### config.mk
export PLATFORM = asap7
export DESIGN_NAME = instr_fetch_flat
export DESIGN_NICKNAME = d
export VERILOG_FILES = /design/src/rtl/mips_pkg.sv /design/src/rtl/instr_fetch_if.sv /design/src/rtl/next_pc_calc.sv /design/src/rtl/instr_fetch.sv /design/src/flat_wrapper.sv
export SDC_FILE = /design/constraint.sdc
export NUM_CORES = 1
export LEC_CHECK = 0
export ABC_AREA = 0
export BUFFER_PORTS_ARGS = -buffer_cell BUFx3_ASAP7_75t_R
export CAP_MARGIN = 20
export CORE_MARGIN = 2
export CORE_UTILIZATION = 57
export CORNER = TC
export CTS_CLUSTER_DIAMETER = 40
export DETAILED_ROUTE_END_ITERATION = 16
export PLACE_DENSITY = 0.83
export SKIP_LAST_GASP = 1
export SLEW_MARGIN = 5
export SYNTH_ARGS = -nofsm -noshare
export SYNTH_HDL_FRONTEND = slang
export SYNTH_SLANG_ARGS = --single-unit
### constraint.sdc
# times in ps, capacitances in fF
create_clock -name clock -period 1860 [get_ports clock]
set_clock_uncertainty 20 [all_clocks]
set_input_delay 279 -clock clock [delete_from_list [all_inputs] [get_ports clock]]
set_output_delay 279 -clock clock [all_outputs]
set_load 5 [all_outputs]
### src/rtl/mips_pkg.sv
// Shared definitions for the MIPS fetch stage: opcode constants, the fetch
// state encoding, the default reset PC and the branch offset helper.
package mips_pkg;

  localparam logic [31:0] RESET_PC_DEFAULT = 32'h0040_0000;

  localparam logic [5:0] OP_RTYPE = 6'd0;
  localparam logic [5:0] OP_J     = 6'd2;
  localparam logic [5:0] OP_JAL   = 6'd3;
  localparam logic [5:0] OP_BEQ   = 6'd4;
  localparam logic [5:0] OP_BNE   = 6'd5;
  localparam logic [5:0] OP_ADDI  = 6'd8;
  localparam logic [5:0] OP_LW    = 6'd35;
  localparam logic [5:0] OP_SW    = 6'd43;

  typedef enum logic [1:0] {
    IDLE  = 2'd0,
    FETCH = 2'd1,
    EXEC  = 2'd2
  } fetchState_t;

  // Word offset of a branch: sign-extended immediate scaled to bytes.
  function automatic logic [31:0] branchOffset(input logic [15:0] imm);
    return {{14{imm[15]}}, imm, 2'b00};
  endfunction

endpackage

### src/rtl/instr_fetch_if.sv
// Instruction memory request/ready bus between the fetch stage and memory.
interface instr_fetch_if;

  logic        imem_req;
  logic [31:0] imem_addr;
  logic        imem_ready;
  logic [31:0] imem_data;

  modport master (
    output imem_req,
    output imem_addr,
    input  imem_ready,
    input  imem_data
  );

  modport slave (
    input  imem_req,
    input  imem_addr,
    output imem_ready,
    output imem_data
  );

endinterface

### src/rtl/next_pc_calc.sv
// Combinational next-PC selection: sequential, taken branch or jump target.
module next_pc_calc
  import mips_pkg::*;
(
  input  logic [31:0] pc,
  input  logic [25:0] instrIndex,
  input  logic        Jump,
  input  logic        Branch,
  input  logic        Zero,
  output logic [31:0] pcPlus4,
  output logic [31:0] nextPc
);

  logic [31:0] jumpTarget;
  logic [31:0] branchTarget;

  assign pcPlus4      = pc + 32'd4;
  assign jumpTarget   = {pcPlus4[31:28], instrIndex, 2'b00};
  assign branchTarget = pcPlus4 + branchOffset(instrIndex[15:0]);

  // Jump is checked first so it wins when the decoder raises both.
  always_comb begin
    nextPc = pcPlus4;
    if (Jump) begin
      nextPc = jumpTarget;
    end else if (Branch && Zero) begin
      nextPc = branchTarget;
    end
  end

endmodule

### src/rtl/instr_fetch.sv
// MIPS fetch stage: holds the PC, fetches one word at a time over the imem
// handshake into the IR, and commits the next PC when the datapath retires it.
module instr_fetch
  import mips_pkg::*;
#(
  parameter logic [31:0] RESET_PC = RESET_PC_DEFAULT
)(
  input  logic               clock,
  input  logic               reset_n,
  instr_fetch_if.master      imem,
  output logic [31:0]        instr,
  output logic               instr_valid,
  output logic [5:0]         OpCode,
  output logic [31:0]        pc_plus4,
  input  logic               advance,
  input  logic               Jump,
  input  logic               Branch,
  input  logic               Zero,
  output logic [31:0]        retired
);

  localparam logic [31:0] PC_START = {RESET_PC[31:2], 2'b00};

  fetchState_t state;
  fetchState_t nextState;

  logic [31:0] pc;
  logic [31:0] nextPc;
  logic        fetchDone;
  logic        commit;

  next_pc_calc nextPcCalc (
    .pc         (pc),
    .instrIndex (instr[25:0]),
    .Jump       (Jump),
    .Branch     (Branch),
    .Zero       (Zero),
    .pcPlus4    (pc_plus4),
    .nextPc     (nextPc)
  );

  always_ff @(posedge clock or negedge reset_n) begin
    if (!reset_n) begin
      state <= IDLE;
    end else begin
      state <= nextState;
    end
  end

  always_comb begin
    nextState = state;
    case (state)
      IDLE:    nextState = FETCH;
      FETCH:   if (imem.imem_ready) nextState = EXEC;
      EXEC:    if (advance) nextState = FETCH;
      default: nextState = IDLE;
    endcase
  end

  // Outputs decode only the state register, so imem_req drops the moment
  // reset is asserted and never depends on same-cycle inputs.
  always_comb begin
    imem.imem_req = 1'b0;
    fetchDone     = 1'b0;
    commit        = 1'b0;
    case (state)
      FETCH: begin
        imem.imem_req = 1'b1;
        fetchDone     = imem.imem_ready;
      end
      EXEC: begin
        commit = advance;
      end
      default: begin
        imem.imem_req = 1'b0;
      end
    endcase
  end

  always_ff @(posedge clock or negedge reset_n) begin
    if (!reset_n) begin
      pc          <= PC_START;
      instr       <= 32'd0;
      instr_valid <= 1'b0;
      retired     <= 32'd0;
    end else begin
      if (fetchDone) begin
        instr       <= imem.imem_data;
        instr_valid <= 1'b1;
      end else if (commit) begin
        pc          <= nextPc;
        instr_valid <= 1'b0;
        retired     <= retired + 32'd1;
      end
    end
  end

  assign imem.imem_addr = pc;
  assign OpCode         = instr[31:26];

endmodule

### src/flat_wrapper.sv
// flat-port wrapper written by rule: the top's interface ports become plain ports
module instr_fetch_flat import mips_pkg::*;
#(
  parameter logic [31:0] RESET_PC = RESET_PC_DEFAULT
)
  (clock, reset_n, instr, instr_valid, OpCode, pc_plus4, advance, Jump, Branch, Zero, retired, imem_imem_req, imem_imem_addr, imem_imem_ready, imem_imem_data);
  instr_fetch_if imem_i ();
  input  logic clock;
  input  logic reset_n;
  output logic [31:0] instr;
  output logic instr_valid;
  output logic [5:0] OpCode;
  output logic [31:0] pc_plus4;
  input  logic advance;
  input  logic Jump;
  input  logic Branch;
  input  logic Zero;
  output logic [31:0] retired;
  output wire logic [$bits(imem_i.imem_req)-1:0] imem_imem_req;
  output wire logic [$bits(imem_i.imem_addr)-1:0] imem_imem_addr;
  input wire logic [$bits(imem_i.imem_ready)-1:0] imem_imem_ready;
  input wire logic [$bits(imem_i.imem_data)-1:0] imem_imem_data;
  assign imem_imem_req = imem_i.imem_req;
  assign imem_imem_addr = imem_i.imem_addr;
  assign imem_i.imem_ready = imem_imem_ready;
  assign imem_i.imem_data = imem_imem_data;
  instr_fetch #(.RESET_PC(RESET_PC)) u_core (.clock(clock), .reset_n(reset_n), .imem(imem_i), .instr(instr), .instr_valid(instr_valid), .OpCode(OpCode), .pc_plus4(pc_plus4), .advance(advance), .Jump(Jump), .Branch(Branch), .Zero(Zero), .retired(retired));
endmodule
==> results of run 1 <==
-- sequential cells by signal, indices dropped and copies added, names as in the netlist --
name                   cells
u_core.state               2
u_core.instr              32
u_core.imem.imem_addr     30
u_core.instr_valid         1
u_core.retired            32
-- per-stage QoR --
step	std cells	hold slack [ps]	total power, W	utilization
after global placement	1230	44.0	0.000539	0.673
after CTS	1246	43.6	0.000581	0.687
after global routing	1246	47.1	0.000601	0.687
after floorplan	1017	41.0	0.000462	-
final	1246	43.7	0.000580	0.687
after detailed placement	1230	45.2	0.000542	0.673
-- area by class of cell --
type                            instances  area [µm²]  area share
Clock buffer                            9       0.919     0.00668
Multi-Input combinational cell        620        69.3       0.504
Inverter                              132        5.77      0.0420
Tie cell                              101        4.42      0.0321
Timing Repair Buffer                  176        15.4       0.112
Sequential cell                        97        36.8       0.267
Clock inverter                          7        1.90      0.0138
Tap cell                              104        3.03      0.0221
-- cell usage in the layout, fill, tap and decap left out, drive strengths merged, types with 9 or more instances in the layout --
cell type / count
BUF: 185
INV: 134
DFFASRHQN: 97
TIEHI: 97
AO21: 84
XNOR2: 77
NOR2: 58
OR3: 56
OA21: 42
AND2: 32
OR4: 31
NAND2: 31
AND3: 27
OR2: 18
OAI21: 18
AO221: 18
OR5: 16
OA211: 15
AOI21: 13
AND4: 9
-- cells in the mapped netlist (7+ instances only) --
library cell,n
INVx1,132
DFFASRHQNx1,97
AO21x1,84
XNOR2x2,77
BUFx2,67
NOR2x1,58
OR3x1,56
OA21x2,42
AND2x2,32
NAND2x1,31
OR4x1,31
AND3x1,27
AO221x1,18
OAI21x1,18
OR2x2,18
OR5x1,16
OA211x2,15
AOI21x1,13
AND4x1,9
AO32x1,8
AOI211x1,8
AOI22x1,8
NOR3x1,8
XOR2x2,8
AND5x1,7
-- worst paths after layout --
check | depth (start not counted) | slack, ps | to
min | 1 | 44 | u_core.imem.imem_addr[21]
min reg2reg | 1 | 44 | u_core.imem.imem_addr[21]
min in group asynchronous | 1 | 202 | u_core.imem.imem_addr[16]
max | 8 | 929 | pc_plus4[31]
max in group asynchronous | 2 | 1458 | u_core.imem.imem_addr[22]
max reg2reg | 12 | 1159 | u_core.imem.imem_addr[29]
-- logic make-up after synthesis --
kind of cell,synth area share
simple gates,0.238
compound gates,0.234
buf+inv,0.0912
flops,0.315
xor+xnor,0.117
fa+ha+maj,0.00462
other cells,0.000749
-- power by group through the flow --
stage               registers (W)  logic (W)  clock network (W)
finish                   0.000133   0.000409          0.0000391
floorplan                0.000111   0.000351                  0
global route             0.000135   0.000424          0.0000414
CTS                      0.000132   0.000410          0.0000395
detailed placement       0.000134   0.000408                  0
global placement         0.000133   0.000406                  0
-- metal layers --
metal / vias up / routed length, µm / track usage
M7: - / 0 / 0
M6: 0 / 0 / 0
M5: 0 / 137 / 0.0327
M4: 130 / 396 / 0.0402
M3: 724 / 1380 / 0.198
M2: 5052 / 969 / 0.219
M1: 3482 / - / -
==> impl_metrics.ini, run 1 <==
[run_status]
status = completed

[place]
numPortBuffers = 170
placed_area_um2 = 135
dp_hpwl_um = 2220
place.gp.congestion = 0.583
preCtsSetupSlack_ps = 1008

[min_path]
min-delay-start = u_core.imem.imem_addr[21]
hp-class = flip-flop to flip-flop

[critical_path]
max_stage_delay_ps = 112
cp-end-kind = output port
path_max_fanout = 16
critPathArrivalTime_ps = 632
path_cells = OR4x1 > OR3x1 > OR4x1 > OR3x1 > OR4x1 > NOR2x1 > XNOR2x2 > BUFx3
critPathRequiredTime_ps = 1561
critPathSlowestCell = DFFASRHQNx1
critPathBufInv = 1
path_common_cell = OR4x1
r2r-start = u_core.imem.imem_addr[2]
cp-startpoint = u_core.imem.imem_addr[2]
cp-start-kind = flip-flop
cp_top_family = simple AND/OR/NAND/NOR gates
path_class = flip-flop to output port

[routing]
wl_per_cell_um = 2.32
drtIter0Drc = 289
drc = 0
num_vias = 9388
drt_wl_total_um = 2890
via_per_inst = 7.53
dr.pass1.iters = 3
antenna_left = 0

[pwr]
p_per_area_nw_per_um2 = 4220
clockPowerShare = 0.067
seqPwrFrac = 0.229
p_leak_nw = 96.0
p_int_w = 0.000291
ir_drop_mv = 1.19
netSwitchingFraction = 0.499
p_sw_w = 0.000289
comb_power_share = 0.704

[clock_tree]
insertion_delay_ps = 70
clkTransAtPathRegs_ps = 36
tritoncts = done
clockBufferDepth = 2
hold_buffers = 0
cts_made_buffers = 9
htree_levels = 3
post-cts-setup-buffer-count = 0
clock_sinks = 97
post_cts_resized = 0
clockRootBuffer = BUFx4

[global_routing]
grt_overflow_total = 0
gr-usage-all-layers = 0.100
grt_pass1_wl_um = 4420
grt_max_degree = 51
grt_pass1_vias = 8336

[floorplan]
fp.dieW_um = 18.3
die_h_um = 18.3
io_pins = 175
dieArea_um2 = 336
row_count = 52
core_area_um2 = 200
start_util = 0.584

[cells_and_area]
nFillCells = 1074
syn_to_final_growth_pct = 17.7
fin_area_um2 = 138
drive_gt1_frac = 0.349
finalNetCount = 1178
diodes = 0

[logic_synthesis]
netlist.area_leader.share = 0.315
synthTopCellsByArea = DFFASRHQNx1 31%, XNOR2x2 11%, AO21x1 6.3%, INVx1 4.9%, NOR2x1 4.3%
avgSynthCellArea_um2 = 0.127
syn_area_um2 = 117
synth-seq-area-share = 0.315
synth_area_leader_cell = DFFASRHQNx1
ys_types = 40
yosysWarningCount = 1
synthCells = 918
synth_top_flop_cell = DFFASRHQNx1
synthArstFlopShare = 1.00
ys_ff_latch = 97

[timing]
rsz0062_at_grt = no
finalMaxSlewViolations = 0
worstMarginPinSlew_ps = 172
fin_ws_ps = 929
fin_crit_ps = 931
setup_violations = 0
fin_crit_sh = 0.501
fmax_mhz = 1070
tns_ps = 0
relSlewSlack = 0.461
finalHoldViolations = 0

[run]
cap_violations = 0
(Power assumes the default switching activity.)
==> run 2, diff against run 1 <==
Settings changed: CORE_UTILIZATION 57 to 52, PLACE_DENSITY 0.83 to 0.8.
Clock period 1860 ps to 838 ps, I/O delays scaled along.
==> run 2 against run 1 <==
  * Cell count is 0.32% higher
  * Combinational power is 120% higher
  * Critical path depth stayed put
  * First-iteration DRC count is 45% lower
  * Power is 120% higher
  * Sequential cell count stayed put
  * Register-to-register slack worse by 1000 ps
==> impl_metrics.ini, run 2 (synthesis results as in run 1) <==
[routing]
drc = 0
via_per_inst = 7.54
wl_per_cell_um = 2.35
drtIter0Drc = 158
antenna_left = 0
num_vias = 9431
drt_wl_total_um = 2940
dr.pass1.iters = 4

[clock_tree]
insertion_delay_ps = 71
clockRootBuffer = BUFx4
post-cts-setup-buffer-count = 0
post_cts_resized = 0
htree_levels = 3
clkTransAtPathRegs_ps = 36
hold_buffers = 0
tritoncts = done
clock_sinks = 97
cts_made_buffers = 9
clockBufferDepth = 2

[pwr]
p_per_area_nw_per_um2 = 9410
ir_drop_mv = 3.58
power_w = 0.00129
p_leak_nw = 96.2

[timing]
tns_ps = 0
fmax_mhz = 1290
finalMaxSlewViolations = 0
fin_crit_ps = 774
worstMarginPinSlew_ps = 220
finalHoldViolations = 0
setup_violations = 0
fin_crit_sh = 0.923
relSlewSlack = 0.311
rsz0062_at_grt = no

[cells_and_area]
multiInputGateArea_um2 = 69.3
drive_gt1_frac = 0.349
syn_to_final_growth_pct = 17.5
nFillCells = 1218
mostFrequentLayoutCells = 176 x BUFx3, 132 x INVx1, 97 x DFFASRHQNx1, 97 x TIEHIx1, 84 x AO21x1
finalNetCount = 1178
register_area_um2 = 36.8
layout_commonest_cell = BUFx3
diodes = 0

[global_routing]
grt_overflow_total = 0
grt_pass1_vias = 8312
grt_use_m3 = 0.188
top_usage_layer = M2
grt_pass1_wl_um = 4500
m2_usage = 0.212
grt_util_m4 = 0.0357
gr-usage-all-layers = 0.0955
grt_max_degree = 65

[critical_path]
cp-start-kind = flip-flop
max_stage_delay_ps = 103
path_common_cell = OR4x1
path_cells = OR4x1 > OR3x1 > OR4x1 > OR3x1 > OR4x1 > NOR2x1 > XNOR2x2 > BUFx3
critPathRequiredTime_ps = 692
cp-end-kind = output port
critPathSlowestCell = DFFASRHQNx1
path_class = flip-flop to output port
critPathArrivalTime_ps = 628
path_max_fanout = 16

[run]
cap_violations = 0

[floorplan]
io_pins = 175
dieArea_um2 = 361
die_h_um = 19.0
row_count = 54
core_area_um2 = 217
fp.dieW_um = 19.0
start_util = 0.538

[run_status]
status = completed

[min_path]
hp-class = flip-flop to flip-flop

[place]
place.gp.congestion = 0.592
dp_hpwl_um = 2250
numPortBuffers = 170
[run 2: cell types whose count changed in the layout (fill, tap and decap cells not counted), sizes merged]
| cell | previous run | this run |
|---|---|---|
| INV | 134 | 136 |
| CKINVDC | 5 | 3 |
[run 2: worst paths after layout]
kind / start / endpoint / slack, ps / cells after the start
setup reg to reg: u_core.imem.imem_addr[3] / u_core.imem.imem_addr[29] / 152 / 12
min in group asynchronous: reset_n / u_core.retired[18] / 52 / 1
setup / recovery: u_core.imem.imem_addr[3] / pc_plus4[31] / 64 / 8
hold reg to reg: u_core.imem.imem_addr[21] / u_core.imem.imem_addr[21] / 44 / 1
hold / removal: u_core.imem.imem_addr[21] / u_core.imem.imem_addr[21] / 44 / 1
max in group asynchronous: reset_n / u_core.imem.imem_addr[11] / 609 / 2
[run 2: final cells by class]
| type | count | area share |
|---|---|---|
| clock inverters | 7 | 0.0114 |
| tie cells | 101 | 0.0322 |
| multi-input cells | 620 | 0.505 |
| repair buffers | 176 | 0.112 |
| inverters | 132 | 0.0420 |
| clock buffers | 9 | 0.00669 |
| flip-flops and latches | 97 | 0.268 |
| well taps | 108 | 0.0229 |
[run 2: layer usage]
metal  wire [µm]  vias up  part of all wire
M7             0        -                 0
M6             0        0                 0
M5           137        0             0.047
M4           361      124              0.12
M3          1420      662              0.48
M2          1020     5163              0.35
M1             -     3482                 -
[run 2: critical path, delay by kind of cell, from the launching register on]
kind	cells	cell delay, ps
flip-flops	1	103
AND/OR/NAND/NOR	6	369
XOR/XNOR	1	46
buffers and inverters	1	28
[run 2: power breakdown]
group,switching (W),internal (W),total (W)
registers,0.0000936,0.000200,0.000293
logic,0.000489,0.000419,0.000908
clock network,0.0000623,0.0000281,0.0000903
total,0.000645,0.000647,0.00129
[run 2: stage by stage]
step                cells  setup WS (ps)  cell area [µm²]  hold WS, ps  utilization
floorplan            1017            180              121         41.0            -
global placement     1234            145              135         44.4        0.621
detailed placement   1234            139              135         45.3        0.621
CTS                  1250           67.1              137         43.0        0.632
global route         1250           45.7              137         39.8        0.632
finish               1250           64.2              137         44.0        0.632
==> run 3, diff against run 2 <==
Settings changed: RECOVER_POWER from default to 50.
==> run 3 against run 2 <==
  * Critical path depth unchanged
  * Fmax about the same
  * Global-route usage unchanged
  * Worst hold slack worse by 0.27 ps
  * Sequential cell count unchanged
  * Via count down 0.58%
  * Highest routed layer unchanged
==> impl_metrics.ini, run 3 (synthesis results as in run 1) <==
[routing]
num_vias = 9376
antenna_left = 0
via_per_inst = 7.50
wl_per_cell_um = 2.35
drtIter0Drc = 136
dr.pass1.iters = 4
drc = 0
drt_wl_total_um = 2940

[global_routing]
m2_usage = 0.212
grt_pass1_wl_um = 4500
grt_max_degree = 65
gr-usage-all-layers = 0.0955
grt_use_m3 = 0.188
grt_util_m4 = 0.0357
top_usage_layer = M2
grt_pass1_vias = 8312
grt_overflow_total = 0

[clock_tree]
clockBufferDepth = 2
clock_sinks = 97
tritoncts = done
post-cts-setup-buffer-count = 0
insertion_delay_ps = 72
cts_made_buffers = 9
post_cts_resized = 0
hold_buffers = 0
htree_levels = 3
clockRootBuffer = BUFx4
clkTransAtPathRegs_ps = 36

[pwr]
seqPwrFrac = 0.229
p_per_area_nw_per_um2 = 9390
p_leak_nw = 94.4
netSwitchingFraction = 0.502
comb_power_share = 0.701
p_sw_w = 0.000644
ir_drop_mv = 3.59
clockPowerShare = 0.070
p_int_w = 0.000638
power_w = 0.00128

[critical_path]
critPathArrivalTime_ps = 628
timing.rr.end = u_core.imem.imem_addr[29]
path_class = flip-flop to output port
r2r-start = u_core.imem.imem_addr[3]
max_stage_delay_ps = 103
path_max_fanout = 16
critPathRequiredTime_ps = 692
r2r_slack_ps = 151
cp-end-kind = output port
worstRegToRegCells = 12
critPathBufInv = 1
path_cells = OR4x1 > OR3x1 > OR4x1 > OR3x1 > OR4x1 > NOR2x1 > XNOR2x2 > BUFx3
cp_top_family = simple AND/OR/NAND/NOR gates
cp-start-kind = flip-flop
path_common_cell = OR4x1
critPathSlowestCell = DFFASRHQNx1

[place]
placed_area_um2 = 135
dp_hpwl_um = 2250
numPortBuffers = 170
place.gp.congestion = 0.592
placed_cells = 1234

[timing]
rsz0062_at_grt = no
relSlewSlack = 0.0237
worstMarginPinSlew_ps = 312
hold_ws_ps = 43.7
fin_crit_ps = 774
fmax_mhz = 1290
fin_crit_sh = 0.923
tns_ps = 0
finalHoldViolations = 0
setup_violations = 0
finalMaxSlewViolations = 0

[min_path]
holdPathEnd = u_core.imem.imem_addr[21]
hp-class = flip-flop to flip-flop
whs_path_depth = 1
min-delay-start = u_core.imem.imem_addr[21]

[cells_and_area]
fin_area_um2 = 137
layout_commonest_cell = INVx1
mostFrequentLayoutCells = 132 x INVx1, 127 x BUFx3, 97 x DFFASRHQNx1, 97 x TIEHIx1, 84 x AO21x1
multiInputGateArea_um2 = 69.3
nFillCells = 1244
stdcell_count = 1250
diodes = 0
register_area_um2 = 36.8
drive_gt1_frac = 0.349
syn_to_final_growth_pct = 16.9
finalNetCount = 1178

[floorplan]
core_area_um2 = 217
row_count = 54
fp.dieW_um = 19.0
dieArea_um2 = 361
start_util = 0.538
die_h_um = 19.0
io_pins = 175

[run_status]
status = completed

[run]
cap_violations = 0
-- run 3: worst max-delay path by stage --
stage,cells after the start,to,slack (ps),start
2_1_floorplan,12,u_core.retired[31],180,advance
3_3_place_gp,12,u_core.retired[31],145,advance
3_5_place_dp,12,u_core.retired[31],139,advance
4_1_cts,8,pc_plus4[31],67,u_core.imem.imem_addr[3]
5_1_grt,8,pc_plus4[31],46,u_core.imem.imem_addr[3]
6_report,8,pc_plus4[31],64,u_core.imem.imem_addr[3]
-- run 3: layout make-up --
cell class,instances,share of cell area
multi-input combinational,620,0.508
sequential,97,0.269
timing repair buffer,176,0.107
inverter,132,0.0423
tie,101,0.0323
tap,108,0.0231
clock inverter,7,0.0114
clock buffer,9,0.00672
-- run 3: per-layer routing --
| metal | wire [µm] | vias to the layer above |
|---|---|---|
| M3 | 1410 | 657 |
| M6 | 0 | 0 |
| M7 | 0 | - |
| M5 | 141 | 0 |
| M2 | 1040 | 5112 |
| M1 | - | 3482 |
| M4 | 350 | 125 |
-- run 3: power by group through the flow --
stage / Clock, W / Combinational [W] / Sequential (W)
finish: 0.0000904 / 0.000899 / 0.000293
global route: 0.0000958 / 0.000937 / 0.000298
CTS: 0.0000911 / 0.000911 / 0.000292
detailed placement: 0 / 0.000908 / 0.000296
global placement: 0 / 0.000904 / 0.000295
floorplan: 0 / 0.000780 / 0.000245
-- run 3: through the flow --
stage / utilization / setup WS, ps
after floorplan: - / 180
after global placement: 0.621 / 145
after detailed placement: 0.621 / 139
after CTS: 0.632 / 67.1
after global routing: 0.629 / 45.7
final: 0.629 / 64.4
